<file path="src/rtl/ym_dac_deserializer.sv">
// YM2151 serial DAC stream receiver: oversamples the asynchronous YM lines in the
// i_clk domain and decodes the 3-bit exponent / 10-bit mantissa words into signed 16-bit PCM.
module ym_dac_deserializer #(
   parameter int SYNC_STAGES = 2,
   parameter int SKIP_BITS   = 3
) (
   input  logic               i_clk,
   input  logic               i_rst,
   input  logic               i_bclk,
   input  logic               i_sdata,
   input  logic               i_sh1,
   input  logic               i_sh2,
   output logic signed [15:0] o_left,
   output logic signed [15:0] o_right,
   output logic               o_l_valid,
   output logic               o_r_valid,
   output logic               o_frame_err,
   output logic               o_locked
);

   localparam int          M_LSB    = SKIP_BITS;
   localparam int          E_LSB    = SKIP_BITS + 10;
   localparam logic [4:0]  WORD_LEN = 5'd16;
   localparam logic [4:0]  CNT_MAX  = 5'd31;

   typedef enum logic {UNSYNC, SYNC} state_t;

   function automatic logic signed [15:0] decode(input logic [9:0] m, input logic [2:0] e);
      logic signed [9:0]  s;
      logic signed [15:0] ext;
      s   = {~m[9], m[8:0]};
      ext = {{6{s[9]}}, s};
      if (e == 3'd0)
         return '0;
      return ext <<< (e - 3'd1);
   endfunction

   logic [SYNC_STAGES-1:0] bclk_sync, sdata_sync, sh1_sync, sh2_sync;
   logic                   bclk_hist, sh1_hist, sh2_hist;

   // Dummy bits shift straight through and are never stored.
   logic [15:SKIP_BITS]    sreg;
   logic [15:SKIP_BITS]    sreg_shifted;
   logic [15:SKIP_BITS]    word_p0;
   logic [4:0]             bitcnt, cnt_inc, cnt_eff;
   logic                   bclk_rise, sh1_fall, sh2_fall, sh_fall;
   logic signed [15:0]     sample_p0;

   state_t                 state, state_nxt;
   logic                   l_upd, r_upd, err;

   // Stage 0: synchronizers and edge history
   always_ff @(posedge i_clk) begin
      if (i_rst) begin
         bclk_sync  <= '0;
         sdata_sync <= '0;
         sh1_sync   <= '0;
         sh2_sync   <= '0;
         bclk_hist  <= 1'b0;
         sh1_hist   <= 1'b0;
         sh2_hist   <= 1'b0;
      end else begin
         bclk_sync  <= {bclk_sync[SYNC_STAGES-2:0], i_bclk};
         sdata_sync <= {sdata_sync[SYNC_STAGES-2:0], i_sdata};
         sh1_sync   <= {sh1_sync[SYNC_STAGES-2:0], i_sh1};
         sh2_sync   <= {sh2_sync[SYNC_STAGES-2:0], i_sh2};
         bclk_hist  <= bclk_sync[SYNC_STAGES-1];
         sh1_hist   <= sh1_sync[SYNC_STAGES-1];
         sh2_hist   <= sh2_sync[SYNC_STAGES-1];
      end
   end

   assign bclk_rise = bclk_sync[SYNC_STAGES-1] & ~bclk_hist;
   assign sh1_fall  = ~sh1_sync[SYNC_STAGES-1] & sh1_hist;
   assign sh2_fall  = ~sh2_sync[SYNC_STAGES-1] & sh2_hist;
   assign sh_fall   = sh1_fall | sh2_fall;

   // A strobe coinciding with the last bit clock sees the word after that shift.
   assign sreg_shifted = {sdata_sync[SYNC_STAGES-1], sreg[15:SKIP_BITS+1]};
   assign word_p0      = bclk_rise ? sreg_shifted : sreg;
   assign cnt_inc      = (bitcnt == CNT_MAX) ? CNT_MAX : bitcnt + 5'd1;
   assign cnt_eff      = bclk_rise ? cnt_inc : bitcnt;
   assign sample_p0    = decode(word_p0[M_LSB+9:M_LSB], word_p0[E_LSB+2:E_LSB]);

   always_ff @(posedge i_clk) begin
      if (i_rst) begin
         sreg   <= '0;
         bitcnt <= '0;
      end else begin
         if (bclk_rise)
            sreg <= sreg_shifted;
         if (sh_fall)
            bitcnt <= '0;
         else if (bclk_rise)
            bitcnt <= cnt_inc;
      end
   end

   always_ff @(posedge i_clk) begin
      if (i_rst)
         state <= UNSYNC;
      else
         state <= state_nxt;
   end

   always_comb begin
      state_nxt = state;
      l_upd     = 1'b0;
      r_upd     = 1'b0;
      err       = 1'b0;
      if (sh_fall) begin
         case (state)
            UNSYNC: state_nxt = SYNC;
            SYNC: begin
               if (sh1_fall && sh2_fall)
                  err = 1'b1;
               else if (cnt_eff == WORD_LEN) begin
                  l_upd = sh1_fall;
                  r_upd = sh2_fall;
               end else
                  err = 1'b1;
            end
            default: state_nxt = UNSYNC;
         endcase
      end
   end

   // Stage 1: registered outputs
   always_ff @(posedge i_clk) begin
      if (i_rst) begin
         o_left      <= '0;
         o_right     <= '0;
         o_l_valid   <= 1'b0;
         o_r_valid   <= 1'b0;
         o_frame_err <= 1'b0;
      end else begin
         o_l_valid   <= l_upd;
         o_r_valid   <= r_upd;
         o_frame_err <= err;
         if (l_upd)
            o_left <= sample_p0;
         if (r_upd)
            o_right <= sample_p0;
      end
   end

   assign o_locked = (state == SYNC);

endmodule

</file>
<file path="config.mk">
export PLATFORM = asap7
export DESIGN_NAME = ym_dac_deserializer
export DESIGN_NICKNAME = d
export VERILOG_FILES = /design/src/rtl/ym_dac_deserializer.sv
export SDC_FILE = /design/constraint.sdc
export NUM_CORES = 1
export LEC_CHECK = 0
export ABC_AREA = 1
export BUFFER_PORTS_ARGS = -buffer_cell BUFx2_ASAP7_75t_R
export CORE_AREA = 1 1 14.1 14.3
export CORNER = BC
export CTS_BUF_LIST = BUFx16f_ASAP7_75t_R
export DETAILED_ROUTE_END_ITERATION = 6
export DIE_AREA = 0 0 15.1 15.3
export MAX_ROUTING_LAYER = M5
export PLACE_DENSITY = 0.55
export SLEW_MARGIN = 40
export SYNTH_ARGS = -nofsm -noshare
export SYNTH_HDL_FRONTEND = slang
export SYNTH_SLANG_ARGS = --single-unit
export TNS_END_PERCENT = 50
</file>
<file path="constraint.sdc">
# times in ps, capacitances in fF
create_clock -name i_clk -period 500 [get_ports i_clk]
set_clock_uncertainty 5 [all_clocks]
set_input_delay 75 -clock i_clk [delete_from_list [all_inputs] [get_ports i_clk]]
set_output_delay 75 -clock i_clk [all_outputs]
set_load 3 [all_outputs]
</file>
<file path="asap7_excerpts/config.mk">
# Some lines of asap7/config.mk
# A value set with ?= is a default, which the design's own settings replace.
export DONT_USE_CELLS          = *x1p*_ASAP7* *xp*_ASAP7*
export DONT_USE_CELLS          += SDF* ICG*
export PLACE_DENSITY ?= 0.60
export MIN_ROUTING_LAYER       ?= M2
export MIN_CLK_ROUTING_LAYER   ?= M4
export MAX_ROUTING_LAYER       ?= M7
</file>
<file path="asap7_excerpts/tech.lef">
# Some lines of asap7/lef/asap7_tech_1x_201209.lef
LAYER M1
  TYPE ROUTING ;
  DIRECTION VERTICAL ;
  PITCH 0.036 ;
  WIDTH 0.018 ;
END M1
LAYER M2
  TYPE ROUTING ;
  DIRECTION HORIZONTAL ;
  WIDTH 0.018 ;
  PITCH 0.045 0.036 ;
END M2
LAYER M3
  TYPE ROUTING ;
  DIRECTION VERTICAL ;
  PITCH 0.036 ;
  WIDTH 0.018 ;
END M3
LAYER M4
  TYPE ROUTING ;
  DIRECTION HORIZONTAL ;
  PITCH 0.048 ;
  WIDTH 0.024 ;
END M4
LAYER M5
  TYPE ROUTING ;
  DIRECTION VERTICAL ;
  PITCH 0.048 ;
  WIDTH 0.024 ;
END M5
LAYER M6
  TYPE ROUTING ;
  DIRECTION HORIZONTAL ;
  PITCH 0.064 ;
  WIDTH 0.032 ;
END M6
LAYER M7
  TYPE ROUTING ;
  DIRECTION VERTICAL ;
  PITCH 0.064 ;
  WIDTH 0.032 ;
  TYPE ROUTING ;
  DIRECTION VERTICAL ;
END M7
# Some lines of asap7/lef/asap7sc7p5t_28_R_1x_220121a.lef
SITE asap7sc7p5t
  CLASS CORE ;
  SIZE 0.054 BY 0.270 ;
END asap7sc7p5t
</file>
<file path="asap7_excerpts/setRC.tcl">
# Some lines of asap7/setRC.tcl
# Resistance in kohm and capacitance in fF, per um of wire. Final timing uses extracted values instead.
set_layer_rc -layer M2 -resistance 4.62311E-02 -capacitance 1.84542E-01
set_layer_rc -layer M3 -resistance 3.63251E-02 -capacitance 1.53955E-01
set_layer_rc -layer M4 -resistance 2.03083E-02 -capacitance 1.89434E-01
set_layer_rc -layer M5 -resistance 1.93005E-02 -capacitance 1.71593E-01
set_layer_rc -layer M6 -resistance 1.18619E-02 -capacitance 1.76146E-01
set_layer_rc -layer M7 -resistance 1.25311E-02 -capacitance 1.47030E-01
set_wire_rc -signal -resistance 3.23151E-02 -capacitance 1.73323E-01
set_wire_rc -clock -resistance 5.13971E-02 -capacitance 1.44549E-01
</file>
<file path="asap7_excerpts/cells.lib">
/* Excerpt of the cell library that the flow read, with its values unchanged. Cells: for some kinds
   of gate, the type with the most instances after synthesis (run 1). Some cells of the worst setup
   path after layout (run 1) are included. Some of that path's arcs have their delay table, with
   only the index points near the path's slews and loads. All files have the units and conditions of
   the first. Other cells, attributes and tables are omitted. */
/* asap7/lib/NLDM/asap7sc7p5t_AO_RVT_FF_nldm_211120.lib.gz */
library (asap7sc7p5t_AO_RVT_FF_nldm_211120) {
  delay_model : table_lookup;
  capacitive_load_unit (1,ff);
  leakage_power_unit : "1pW";
  time_unit : "1ps";
  voltage_unit : "1V";
  nom_temperature : 0;
  nom_voltage : 0.77;
  operating_conditions (PVT_0P77V_0C) {
    process : 1;
    temperature : 0;
    voltage : 0.77;
  }
  lu_table_template (delay_template_7x7_x1) {
    variable_1 : input_net_transition;
    variable_2 : total_output_net_capacitance;
  }
  cell (AOI21x1_ASAP7_75t_R) {
    area : 0.11664;
    pin (Y) {
      direction : output;
      function : "(!A1 * !B) + (!A2 * !B)";
      timing () {
        related_pin : "A2";
        timing_sense : negative_unate;
        timing_type : combinational;
        cell_rise (delay_template_7x7_x1) {
          index_1 ("20, 40, 80");
          index_2 ("2.88, 5.76");
          values ( \
            "16.7629, 24.143", \
            "20.4805, 28.7235", \
            "26.1667, 36.0269" \
          );
        }
      }
    }
    pin (A1) {
      direction : input;
      capacitance : 1.23979;
    }
    pin (A2) {
      direction : input;
      capacitance : 1.08977;
    }
    pin (B) {
      direction : input;
      capacitance : 1.24162;
    }
  }
}
/* asap7/lib/NLDM/asap7sc7p5t_INVBUF_RVT_FF_nldm_220122.lib.gz */
library (asap7sc7p5t_INVBUF_RVT_FF_nldm_211120) {
  lu_table_template (delay_template_7x7_x1) {
    variable_1 : input_net_transition;
    variable_2 : total_output_net_capacitance;
  }
  cell (INVx1_ASAP7_75t_R) {
    area : 0.04374;
    pin (Y) {
      direction : output;
      function : "!A";
      timing () {
        related_pin : "A";
        timing_sense : negative_unate;
        timing_type : combinational;
        cell_fall (delay_template_7x7_x1) {
          index_1 ("20, 40, 80");
          index_2 ("0.72, 1.44");
          values ( \
            "7.4414, 10.1602", \
            "9.35102, 13.0167", \
            "11.6061, 16.525" \
          );
        }
      }
    }
    pin (A) {
      direction : input;
      capacitance : 0.683716;
    }
  }
}
/* asap7/lib/NLDM/asap7sc7p5t_SIMPLE_RVT_FF_nldm_211120.lib.gz */
library (asap7sc7p5t_SIMPLE_RVT_FF_nldm_250407) {
  lu_table_template (delay_template_7x7) {
    variable_1 : input_net_transition;
    variable_2 : total_output_net_capacitance;
  }
  cell (NAND2x1_ASAP7_75t_R) {
    area : 0.08748;
    cell_leakage_power : 73.0228;
    leakage_power () {
      value : 73.0228;
    }
    pin (Y) {
      direction : output;
      function : "(!A) + (!B)";
      timing () {
        related_pin : "A";
        timing_sense : negative_unate;
        timing_type : combinational;
        cell_rise (delay_template_7x7) {
          index_1 ("10, 20");
          index_2 ("1.44, 2.88");
          values ( \
            "11.4082, 15.3268", \
            "14.6909, 18.764" \
          );
        }
      }
    }
    pin (A) {
      direction : input;
      capacitance : 1.07898;
    }
    pin (B) {
      direction : input;
      capacitance : 1.08055;
    }
  }
  cell (NAND2x2_ASAP7_75t_R) {
    area : 0.1458;
    pin (Y) {
      direction : output;
      function : "(!A) + (!B)";
      timing () {
        related_pin : "A";
        timing_sense : negative_unate;
        timing_type : combinational;
        cell_rise (delay_template_7x7) {
          index_1 ("40, 80, 160");
          index_2 ("11.52, 23.04, 46.08");
          values ( \
            "33.517, 48.88, 79.4439", \
            "44.9362, 62.9085, 93.5507", \
            "61.2255, 84.9883, 121.485" \
          );
        }
      }
    }
    pin (A) {
      direction : input;
      capacitance : 2.09909;
    }
    pin (B) {
      direction : input;
      capacitance : 2.22176;
    }
  }
  cell (NOR2x1_ASAP7_75t_R) {
    area : 0.08748;
    cell_leakage_power : 45.8729;
    leakage_power () {
      value : 45.8729;
    }
    pin (Y) {
      direction : output;
      function : "(!A * !B)";
      timing () {
        related_pin : "A";
        timing_sense : negative_unate;
        timing_type : combinational;
        cell_rise (delay_template_7x7) {
          index_1 ("20, 40");
          index_2 ("0.72, 1.44");
          values ( \
            "9.68593, 12.0373", \
            "11.8207, 14.7139" \
          );
        }
        cell_fall (delay_template_7x7) {
          index_1 ("40, 80, 160");
          index_2 ("0.72, 1.44, 2.88");
          values ( \
            "13.8616, 16.8677, 21.8466", \
            "18.0619, 21.9238, 28.4973", \
            "23.8376, 28.8276, 37.3514" \
          );
        }
      }
    }
    pin (A) {
      direction : input;
      capacitance : 1.08944;
    }
    pin (B) {
      direction : input;
      capacitance : 1.10419;
    }
  }
}
/* asap7/lib/NLDM/asap7sc7p5t_SEQ_RVT_FF_nldm_220123.lib */
library (asap7sc7p5t_SEQ_RVT_FF_nldm_220123) {
  lu_table_template (delay_template_7x7) {
    variable_1 : input_net_transition;
    variable_2 : total_output_net_capacitance;
  }
  cell (DFFHQNx1_ASAP7_75t_R) {
    area : 0.2916;
    leakage_power () {
      value : 150.698;
    }
    pin (QN) {
      direction : output;
      function : "IQN";
      timing () {
        related_pin : "CLK";
        timing_sense : non_unate;
        timing_type : rising_edge;
        cell_fall (delay_template_7x7) {
          index_1 ("5, 10");
          index_2 ("5.76, 11.52, 23.04");
          values ( \
            "50.4255, 65.2031, 92.4605", \
            "51.954, 66.7169, 93.9906" \
          );
        }
      }
    }
    pin (CLK) {
      direction : input;
      capacitance : 0.52201;
    }
    pin (D) {
      direction : input;
      capacitance : 0.62135;
    }
    ff (IQN,IQNN) {
      clocked_on : "CLK";
      next_state : "!D";
    }
  }
}
</file>
Yosys cells after proc, flatten, opt, wreduce, memory -nomap -nowiden
Index checks and enable logic that the tools add are counted.
{ "word_totals": {"regBits": 65, "input_bits": 6, "output_inout_bits": 36, "elab_cells": 50} }
{ "classes": {"addsub": 2, "n_eq_ne": 2, "shifts": 1, "muxes": 16, "bitwise_logic": 10, "reduce_logical": 4} }
{ "op_table": {"columns": ["operator", "n"], "rows": [
  ["16-bit two-way mux", 2],
  ["10-bit by 3-bit <<< shifter with 16-bit output", 1],
  ["13-bit two-way mux", 1],
  ["1-bit two-way mux", 11],
  ["5-bit equality test (second input constant)", 2],
  ["5-bit two-way mux", 2],
  ["1-bit inverter", 6],
  ["5-bit by 1-bit adder with 5-bit output (second input constant)", 1],
  ["1-bit bitwise AND", 3],
  ["3-bit logical NOT", 1],
  ["3-bit OR reduction", 1],
  ["3-bit by 1-bit subtractor with 3-bit output (second input constant)", 1],
  ["2-bit OR reduction", 1],
  ["1-bit logical AND", 1],
  ["1-bit OR", 1]
]} }

Depth between registers and ports, before layout
Gate-level depths: netlist (run 1).
{ "depth": {"ltp_word": 8, "ltp_mapped": 13, "ltp_nobuf": 11} }

Worst setup path before layout (run 1)
No wires, ideal clock.
{ "synth_path": {"path_kind": "register -> register", "startpoint": "register bitcnt[0]", "endpoint": "register o_left[1]", "setup_ps": 15.4, "arrival_ps": 222.4, "required_ps": 479.6, "slack_ps": 257.2, "stages_incl_launch_ff": 12, "path_buffers": 1, "period_less_slack_ps": 242.8, "path_cell_list": "DFFHQNx1 > NOR2x1 > NAND2x1 > NOR2x2 > NOR2x2 > NOR2x2 > NAND2x2 > NOR2x2 > NAND3x2 > BUFx12f > OAI21x1 > NOR2x2"} }
{ "synth_via": {"elab_chain_len": 8, "word_cells_on_any_way": 9, "classes_between": "1 x add/sub; 2 x eq/ne; 6 x mux"} }
{ "synth_rtl": {"columns": ["element", "line_no", "source"], "rows": [
  ["start: declaration", "45", "logic [4:0] bitcnt, cnt_inc, cnt_eff;"],
  ["start signal: assignment", "95", "bitcnt <= cnt_inc;"],
  ["5-bit by 1-bit adder with 5-bit output / 5-bit equality test (equally long branches)", "81", "assign cnt_inc = (bitcnt == CNT_MAX) ? CNT_MAX : bitcnt + 5'd1;"],
  ["5-bit two-way mux", "81", null],
  ["5-bit two-way mux (*)", null, null],
  ["5-bit equality test (*)", "117", "else if (cnt_eff == WORD_LEN) begin"],
  ["1-bit two-way mux (*)", "117", null],
  ["1-bit two-way mux (*)", "115", "if (sh1_fall && sh2_fall)"],
  ["1-bit two-way mux (*)", "112", "case (state)"],
  ["1-bit two-way mux (*)", "111", "if (sh_fall) begin"],
  ["end signal: assignment", "141", "o_left <= sample_p0;"],
  ["end: declaration", "13", "output logic signed [15:0] o_left,"]
]} }
Mark *: on every way between the ends. The rest lies on a longest branch, timed or not.
A chain may end at the register's enable or synchronous reset.

Worst setup path after layout (run 1)
{ "layout_path": {"startpoint": "register bclk_hist", "endpoint": "register o_left[14]"} }
{ "layout_via": {"elab_chain_len": 8, "word_cells_on_any_way": 15, "classes_between": "1 x add/sub; 1 x eq/ne; 1 x shift; 8 x mux; 3 x bitwise; 1 x reduce/logical"} }
{ "layout_rtl": {"columns": ["element", "line_no", "source"], "rows": [
  ["start: declaration", "39", "logic bclk_hist, sh1_hist, sh2_hist;"],
  ["start signal: assignment", "67", "bclk_hist <= bclk_sync[SYNC_STAGES-1];"],
  ["1-bit inverter (*)", "73", "assign bclk_rise = bclk_sync[SYNC_STAGES-1] & ~bclk_hist;"],
  ["1-bit bitwise AND (*)", "73", null],
  ["branches (longest 6 deep; another with 3-bit by 1-bit subtractor with 3-bit output)", null, null]
]} }
Mark *: on every way between the ends.

Use of the excerpt's cells after synthesis (run 1)
{ "synth_cell_usage": {"columns": ["cell", "n", "area_um2"], "rows": [
  ["NAND2x1", 87, 7.611],
  ["NOR2x1", 80, 6.998],
  ["DFFHQNx1", 65, 18.954],
  ["INVx1", 53, 2.318],
  ["AOI21x1", 29, 3.383],
  ["NAND2x2", 16, 2.333],
  ["types not in the excerpt (22)", 133, 17.365],
  ["total", 463, 58.962]
]} }

Slew, load and delay along the final worst setup path (run 1)
Extracted parasitics: loads include the wires, and delays are computed at the effective capacitance, not at the whole load.
{ "layout_path_start": {"path_kind": "register -> register", "launch_clk_at_ps": 36.1} }
{ "layout_path_arcs": {"columns": ["cell", "pins", "edges", "input_wire_delay_ps", "in_slew_ps", "load_cap_fF", "cell_delay_ps"], "rows": [
  ["DFFHQNx1", "CLK -> QN", "rise -> fall", 0.0, 7.4, 22.29, 89.6],
  ["NAND2x2", "A -> Y", "fall -> rise", 3.6, 124.9, 16.02, 61.6],
  ["NOR2x1", "A -> Y", "rise -> fall", 2.1, 79.9, 2.22, 25.5],
  ["AOI21x1", "A2 -> Y", "fall -> rise", 0.1, 29.4, 3.31, 19.6],
  ["INVx1", "A -> Y", "rise -> fall", 0.2, 27.2, 1.08, 9.6],
  ["NAND2x1", "A -> Y", "fall -> rise", 0.0, 11.6, 2.11, 13.7],
  ["NOR2x2", "A -> Y", "rise -> fall", 0.2, 18.2, 7.35, 18.0],
  ["NAND3x2", "A -> Y", "fall -> rise", 0.6, 24.7, 28.28, 46.9],
  ["NOR2x1", "A -> Y", "rise -> fall", 7.2, 106.2, 1.10, 22.2],
  ["NOR2x1", "A -> Y", "fall -> rise", 0.0, 25.5, 0.70, 10.2]
]} }
{ "layout_capture": {"arrival_ps": 367.1, "required_ps": 520.4, "slack_ps": 153.2} }

==> results of run 1 <==
==> metrics by stage <==
step / setup WS (ps) / power [mW]
final: 153 / 0.549
after global routing: 137 / 0.564
after CTS: 153 / 0.553
after detailed placement: 152 / 0.302
after global placement: 155 / 0.302
after floorplan: 257 / 0.297
==> per-layer routing <==
metal	track usage [%]	vias to the layer above	wire length, um
M4	2.24	36	46
M1	-	1486	-
M6	-	0	0
M7	-	-	0
M3	10.4	79	452
M5	2.20	0	38
M2	12.9	1813	431
==> how the worst max path moves through the flow <==
stage | startpoint | endpoint | slack, ps | cells past startpoint
6_report | bclk_hist | o_left[14] | 153 | 9
4_1_cts | bclk_hist | o_left[14] | 153 | 9
3_3_place_gp | bclk_hist | o_left[14] | 155 | 9
3_5_place_dp | bclk_hist | o_left[14] | 152 | 9
5_1_grt | bclk_hist | o_left[10] | 137 | 9
2_1_floorplan | bitcnt[0] | o_left[1] | 257 | 11
==> area by class of cell <==
class / instances / area, um^2
timing repair buffer: 44 / 3.25
inverter: 58 / 2.73
multi-input combinational: 320 / 34.6
clock buffer: 9 / 2.89
tap: 96 / 2.80
clock inverter: 4 / 0.219
fill: 846 / 104
sequential: 65 / 19.0
==> worst reg2reg max path: stages, from the launching register on <==
cell	delay, ps
DFFHQNx1	90
NAND2x2	65
NOR2x1	28
AOI21x1	20
INVx1	10
NAND2x1	14
NOR2x2	18
NAND3x2	47
NOR2x1	29
NOR2x1	10
==> kinds of logic after synthesis <==
logic type,after synthesis
flip-flops,65
XOR/XNOR,4
buffers and inverters,78
AO/OA/AOI/OAI,84
AND/OR/NAND/NOR,232
==> placed cells by master (no fill, tap or decap), drive strengths merged <==
cell and instances:
AND2 10, AO21 1, NOR2 95, OAI21 51, XNOR2 1, NAND2 103
OA21 2, DFFHQN 65, NOR3 6, AND3 1, XOR2 3, OR3 3
NAND3 14, OA31 1, INV 62, AOI21 29, BUF 53
==> state kept, by name, summed over array words and instances, names as in the netlist <==
signal,cells
o_frame_err,1
sh2_sync,2
sh1_sync,2
o_l_valid,1
sh2_hist,1
o_locked,1
o_right,16
bclk_sync,2
o_left,16
sh1_hist,1
bclk_hist,1
sdata_sync,2
sreg,13
o_r_valid,1
bitcnt,5
==> where the power goes <==
group / internal, mW / switching, mW / leakage, nW
logic: 0.0269 / 0.0637 / 26.7
registers: 0.202 / 0.00385 / 10.7
clock network: 0.165 / 0.0867 / 3.05
total: 0.394 / 0.154 / 40.4
==> impl_metrics.env, run 1 <==
export IMPL_synth_xor_area_share_pct=1.09
export IMPL_path_delay_family="simple AND/OR/NAND/NOR gates"
export IMPL_netlist_top_cells_area="DFFHQNx1 (32%), NAND2x1 (13%), NOR2x1 (12%)"
export IMPL_rows=48
export IMPL_crit_top_cell="NOR2x1"
export IMPL_dieArea_um2=231
export IMPL_p_per_area_nw_per_um2=8390
export IMPL_synthToLayoutAreaGrowth_pct=10.9
export IMPL_start_kind="register"
export IMPL_place_area_um2=62.3
export IMPL_hold_class="reg2reg"
export IMPL_seq_area_frac_synth_pct=32.1
export IMPL_die_x_um=15.1
export IMPL_synth_most_common_cell="NAND2x1"
export IMPL_hold_slack_ps=27.0
export IMPL_dp_cells=583
export IMPL_async_reset_ff_share_pct=0
export IMPL_worst_pin_slew_ps=152
export IMPL_path_class="reg2reg"
export IMPL_fin_crit_ps=347
export IMPL_synth_area_um2=59.0
export IMPL_synth_ff_type="DFFHQNx1"
export IMPL_synth_comb_area_leader="simple AND/OR/NAND/NOR gates"
export IMPL_ant_nets=0
export IMPL_finalInstanceArea_um2=65.4
export IMPL_period_share_pct=69.4
export IMPL_finalMaxSlewViolations=0
export IMPL_postSynthAreaPerCell_um2=0.127
export IMPL_dr_pass1_iters=2
export IMPL_portBuffers=41
export IMPL_cp_max_fo=17
export IMPL_setup_worst_path_end_class="register"
export IMPL_max_freq_mhz=2880
export IMPL_diodes=0
export IMPL_yosys_top_cells_count="NAND2x1 (87), NOR2x1 (80), DFFHQNx1 (65)"
export IMPL_drc=0
export IMPL_hold_violations=0
export IMPL_yosysWarnings=1
export IMPL_layout_drive_gt1_share_pct=22.6
export IMPL_vias=3414
export IMPL_ctsRootBufferMaster="BUFx16f"
export IMPL_max_stage_delay_ps=90
export IMPL_rsz0062_at_grt="false"
export IMPL_initial_core_util_pct=34.8
export IMPL_crit_buf_inv=1
export IMPL_cts_sinks=65
export IMPL_yosys_area_share_adder_pct=0
export IMPL_post_drt_wl_per_cell_um=1.62
export IMPL_hold_buffers=0
export IMPL_reg2reg_from="bclk_hist"
export IMPL_peakVddDrop_v=0.00208
export IMPL_final_nets=504
export IMPL_die_height_um=15.3
export IMPL_finalSetupViolCount=0
export IMPL_clkLatencyLatePin_ps=37
export IMPL_synthCells=463
export IMPL_max_slew_margin_pct=52.4
export IMPL_htree_levels=3
export IMPL_synth_top_area_share_pct=32.1
export IMPL_postCtsSetupBuffers=0
export IMPL_outcome="complete, no violations"
export IMPL_synth_top_area_cell="DFFHQNx1"
export IMPL_dpl_hpwl_um=745
export IMPL_finalSetupTns_ps=0
export IMPL_cts_tree="built"
export IMPL_r2r_cells=9
export IMPL_gp_congestion=0.558
export IMPL_cap_violations=0
export IMPL_critical_path_arrival_ps=367
export IMPL_drt_total_wl_um=968
export IMPL_numCtsBuffers=9
export IMPL_clk_pin_slew_worst_paths_ps=8
export IMPL_first_iter_violations=23
export IMPL_yosys_area_share_simple_pct=40.9
export IMPL_ys_seq_elements=65
export IMPL_cts_resized=0
export IMPL_num_io_pins=42
export IMPL_crit_chain="NAND2x2, NOR2x1, AOI21x1, INVx1, NAND2x1, NOR2x2, NAND3x2, NOR2x1, NOR2x1"
export IMPL_clock_path_buffers=2
export IMPL_min_to="sh2_sync[1]"
export IMPL_synth_compound_area_share_pct=16.7
export IMPL_grt_max_degree=33
export IMPL_instances_no_fill=596
export IMPL_synth_cell_type_count=28
export IMPL_viasPerCell=5.73
export IMPL_fin_util_pct=38.6
export IMPL_min_delay_start="sh2_sync[0]"
export IMPL_hold_depth=1
export IMPL_grt_ovfl_total=0
export IMPL_power_leakage_nw=40.4
export IMPL_r2r_end="o_left[14]"
export IMPL_r2r_slack_ps=153
export IMPL_grt_pass1_wl_um=1640
export IMPL_coreArea_um2=169
export IMPL_synth_fp_nets=469
export IMPL_grt_pass1_vias=3479
export IMPL_cp_slowest_cell="DFFHQNx1"
export IMPL_crit_required_ps=520
export IMPL_track_usage_pct=7.36
No activity file was read; power rests on OpenSTA's default activity.
==> run 2: changes to the inputs <==
clock period = 325 ps   (was 500 ps; I/O delays follow)
==> impl_metrics.env, run 2 (synthesized netlist as in run 1, its figures left out) <==
export IMPL_num_io_pins=42
export IMPL_rsz0062_at_grt="false"
export IMPL_die_height_um=15.3
export IMPL_synthToLayoutAreaGrowth_pct=12.5
export IMPL_setup_worst_path_end_class="register"
export IMPL_peakVddDrop_v=0.00407
export IMPL_start_kind="register"
export IMPL_grt_pass1_wl_um=1640
export IMPL_layout_drive_gt1_share_pct=24.3
export IMPL_final_cell_mix="NAND2x1 (87), NOR2x1 (80), DFFHQNx1 (65), INVx1 (53), OAI21x1 (51)"
export IMPL_p_seq_share_pct=37.1
export IMPL_viasPerCell=5.77
export IMPL_max_slew_margin_pct=69.5
export IMPL_pre_cts_ws_ps=40.5
export IMPL_portBuffers=41
export IMPL_outcome="complete, no violations"
export IMPL_power_share_clock_pct=46.4
export IMPL_vias=3498
export IMPL_cap_violations=0
export IMPL_initial_core_util_pct=34.8
export IMPL_track_usage_pct=7.38
export IMPL_gp_congestion=0.577
export IMPL_swShare_pct=28.5
export IMPL_cp_slowest_cell="DFFHQNx1"
export IMPL_pwr_share_comb_pct=16.5
export IMPL_clk_pin_slew_worst_paths_ps=9
export IMPL_finalMaxSlewViolations=0
export IMPL_coreArea_um2=169
export IMPL_htree_levels=3
export IMPL_hold_violations=0
export IMPL_max_freq_mhz=3500
export IMPL_hold_class="in2reg"
export IMPL_finalSetupTns_ps=0
export IMPL_hold_buffers=0
export IMPL_drt_total_wl_um=990
export IMPL_dpl_hpwl_um=780
export IMPL_cts_resized=0
export IMPL_clock_path_buffers=2
export IMPL_fin_util_pct=39.2
export IMPL_path_delay_family="simple AND/OR/NAND/NOR gates"
export IMPL_crit_buf_inv=2
export IMPL_worst_pin_slew_ps=97.5
export IMPL_cts_sinks=65
export IMPL_crit_top_cell="NOR2x2"
export IMPL_nFillCells=850
export IMPL_max_stage_delay_ps=64
export IMPL_fin_ws_ps=39.2
export IMPL_dieArea_um2=231
export IMPL_ant_nets=0
export IMPL_post_drt_wl_per_cell_um=1.63
export IMPL_rows=48
export IMPL_grt_ovfl_total=0
export IMPL_drc=0
export IMPL_p_per_area_nw_per_um2=12900
export IMPL_top_regs="o_left x16, o_right x16, sreg x13"
export IMPL_power_leakage_nw=41.9
export IMPL_dr_pass1_iters=2
export IMPL_die_x_um=15.1
export IMPL_grt_pass1_vias=3448
export IMPL_numCtsBuffers=9
export IMPL_fin_crit_ps=286
export IMPL_grt_max_degree=33
export IMPL_first_iter_violations=48
export IMPL_crit_required_ps=344
export IMPL_postCtsSetupBuffers=0
export IMPL_clkLatencyLatePin_ps=37
export IMPL_final_common_cell="NAND2x1"
export IMPL_crit_chain="NAND2x2, BUFx3, NOR2x2, NOR2x2, NOR2x2, NAND2x2, NOR2x2, NAND3x2, BUFx3, NAND2x2, AOI21x1"
export IMPL_diodes=0
export IMPL_cellInternalPower_uw=610
export IMPL_critical_path_arrival_ps=305
export IMPL_finalSetupViolCount=0
export IMPL_cp_max_fo=7
export IMPL_final_nets=512
export IMPL_p_switching_uw=243
export IMPL_ctsRootBufferMaster="BUFx16f"
export IMPL_p_total_uw=853
export IMPL_period_share_pct=88.0
export IMPL_path_class="reg2reg"
export IMPL_cts_tree="built"
run 2: changes by cell type in the layout (fill, tap and decap cells not counted), sizes merged:
cell	before	now
BUF	53	61
INV	62	64
run 2: layout make-up:
type,instances,area [um^2],share of cell area (%)
multi-input combinational,320,34.6,52.1
timing repair buffer,52,4.01,6.05
sequential,65,19.0,28.6
clock inverter,6,0.365,0.550
clock buffer,9,2.89,4.35
tap,96,2.80,4.22
inverter,58,2.73,4.11
run 2: stage by stage:
stage               area [um^2]  instances  hold WS, ps
global route               66.3        606         16.7
CTS                        66.3        606         16.8
floorplan                  59.0        463         27.8
global placement           63.1        591         28.4
finish                     66.3        606         18.3
detailed placement         63.1        591         28.5
run 2: final timing paths:
kind | start | end | slack (ps) | depth (start not counted)
worst max register to register | bclk_hist | o_left[6] | 39 | 11
worst min-delay path | i_bclk | bclk_sync[0] | 18 | 2
worst min register to register | sdata_sync[0] | sdata_sync[1] | 26 | 1
worst max-delay path | bclk_hist | o_left[6] | 39 | 11
run 2: layer usage:
| metal | vias up | global-route usage (%) | routed length [um] |
|---|---|---|---|
| M6 | 0 | - | 0 |
| M2 | 1861 | 13.1 | 442 |
| M4 | 39 | 1.92 | 46 |
| M7 | - | - | 0 |
| M3 | 94 | 10.3 | 460 |
| M5 | 0 | 2.42 | 41 |
| M1 | 1504 | - | - |
run 2: power by group through the flow:
stage	logic [mW]	registers [mW]	clock network, mW
floorplan	0.134	0.323	0
global placement	0.142	0.324	0
detailed placement	0.142	0.324	0
CTS	0.142	0.317	0.401
global route	0.148	0.316	0.413
finish	0.141	0.317	0.396
==> run 3: changes to the inputs <==
RECOVER_POWER = 100   (was unset)
clock period = 330 ps   (was 325 ps; I/O delays follow)
==> impl_metrics.env, run 3 (synthesized netlist as in run 1, its figures left out) <==
export IMPL_outcome="complete, no violations"
export IMPL_portBuffers=41
export IMPL_drt_total_wl_um=979
export IMPL_cts_resized=0
export IMPL_fin_ws_ps=26.3
export IMPL_viasPerCell=5.80
export IMPL_synthToLayoutAreaGrowth_pct=11.4
export IMPL_max_slew_margin_pct=56.5
export IMPL_wl_m4_um=53
export IMPL_worst_pin_slew_ps=139
export IMPL_critical_path_arrival_ps=325
export IMPL_coreArea_um2=169
export IMPL_numCtsBuffers=9
export IMPL_ant_nets=0
export IMPL_clock_path_buffers=2
export IMPL_setup_worst_path_end_class="register"
export IMPL_htree_levels=3
export IMPL_die_height_um=15.3
export IMPL_r2r_slack_ps=26
export IMPL_die_x_um=15.1
export IMPL_cap_violations=0
export IMPL_final_cell_mix="NAND2x1 (88), NOR2x1 (81), DFFHQNx1 (65), INVx1 (57), OAI21x1 (51)"
export IMPL_grt_ovfl_total=0
export IMPL_period_share_pct=92.0
export IMPL_cts_tree="built"
export IMPL_post_drt_wl_per_cell_um=1.62
export IMPL_finalInstanceArea_um2=65.7
export IMPL_power_leakage_nw=40.9
export IMPL_num_io_pins=42
export IMPL_peakVddDrop_v=0.00387
export IMPL_diodes=0
export IMPL_dpl_hpwl_um=764
export IMPL_rows=48
export IMPL_m2_length_um=438
export IMPL_start_kind="register"
export IMPL_track_usage_pct=7.39
export IMPL_final_nets=508
export IMPL_grt_max_degree=33
export IMPL_fin_util_pct=38.8
export IMPL_ctsRootBufferMaster="BUFx16f"
export IMPL_layout_drive_gt1_share_pct=22.5
export IMPL_dp_cells=587
export IMPL_clk_pin_slew_worst_paths_ps=8
export IMPL_max_freq_mhz=3290
export IMPL_rsz0062_at_grt="false"
export IMPL_vias=3496
export IMPL_instances_no_fill=603
export IMPL_pre_cts_ws_ps=29.1
export IMPL_fin_crit_ps=304
export IMPL_clkLatencyLatePin_ps=36
export IMPL_p_per_area_nw_per_um2=12800
export IMPL_finalMaxSlewViolations=0
export IMPL_cts_sinks=65
export IMPL_dr_pass1_iters=3
export IMPL_gp_congestion=0.565
export IMPL_initial_core_util_pct=34.8
export IMPL_finalSetupViolCount=0
export IMPL_first_iter_violations=58
export IMPL_m3WireLength_um=449
export IMPL_drc=0
export IMPL_grt_pass1_wl_um=1670
export IMPL_dieArea_um2=231
export IMPL_path_class="reg2reg"
export IMPL_top_regs="o_left x16, o_right x16, sreg x13"
export IMPL_crit_required_ps=351
export IMPL_final_common_cell="NAND2x1"
export IMPL_hold_buffers=0
export IMPL_grt_pass1_vias=3523
export IMPL_finalSetupTns_ps=0
export IMPL_cp_max_fo=14
export IMPL_hold_violations=0
export IMPL_hold_class="in2reg"
export IMPL_postCtsSetupBuffers=0
export IMPL_place_area_um2=62.7
run 3: changes by cell type in the layout (fill, tap and decap cells not counted), moves of 3 or more:
cell,before,now
INVx1,53,57
BUFx2,41,44
INVx2,8,5
BUFx3,10,3
run 3: area by class of cell:
class | count | area (um^2)
sequential | 65 | 19.0
clock buffer | 9 | 2.89
tap | 96 | 2.80
clock inverter | 7 | 0.379
fill | 847 | 104
timing repair buffer | 48 | 3.62
multi-input combinational | 320 | 34.3
inverter | 58 | 2.71
run 3: critical path: stages, from the launching register on:
cell and delay (ps):
DFFHQNx1 64, INVx4 31, OAI21x1 12, NAND2x1 51, XNOR2x2 53, NAND2x1 18, NAND2x1 12, AOI21x1 16
AOI21x1 16, NOR2x2 8
run 3: worst paths after layout:
kind	startpoint	endpoint	depth (start not counted)
setup / recovery	bclk_hist	o_left[9]	9
hold / removal	i_sh2	sh2_sync[0]	2
setup reg to reg	bclk_hist	o_left[9]	9
hold reg to reg	sh1_sync[0]	sh1_sync[1]	1
run 3: routing by layer:
layer / share of wire [%] / vias to the layer above / GRT usage, %
M7: 0 / - / -
M6: 0 / 0 / -
M5: 3.8 / 0 / 2.25
M4: 5.4 / 38 / 2.02
M3: 46 / 100 / 10.6
M2: 45 / 1860 / 13.0
M1: - / 1498 / -
run 3: where the power goes:
group	internal, mW	total (mW)	switching (mW)
clock	0.253	0.389	0.137
combinational	0.0410	0.138	0.0967
sequential	0.306	0.312	0.00555
total	0.600	0.839	0.239
run 3: metrics by stage:
step                      total power, mW  hold slack, ps
final                               0.839            20.5
after global routing                0.860            19.2
after floorplan                     0.450            27.8
after global placement              0.459            28.5
after CTS                           0.845            18.4
after detailed placement            0.459            28.3
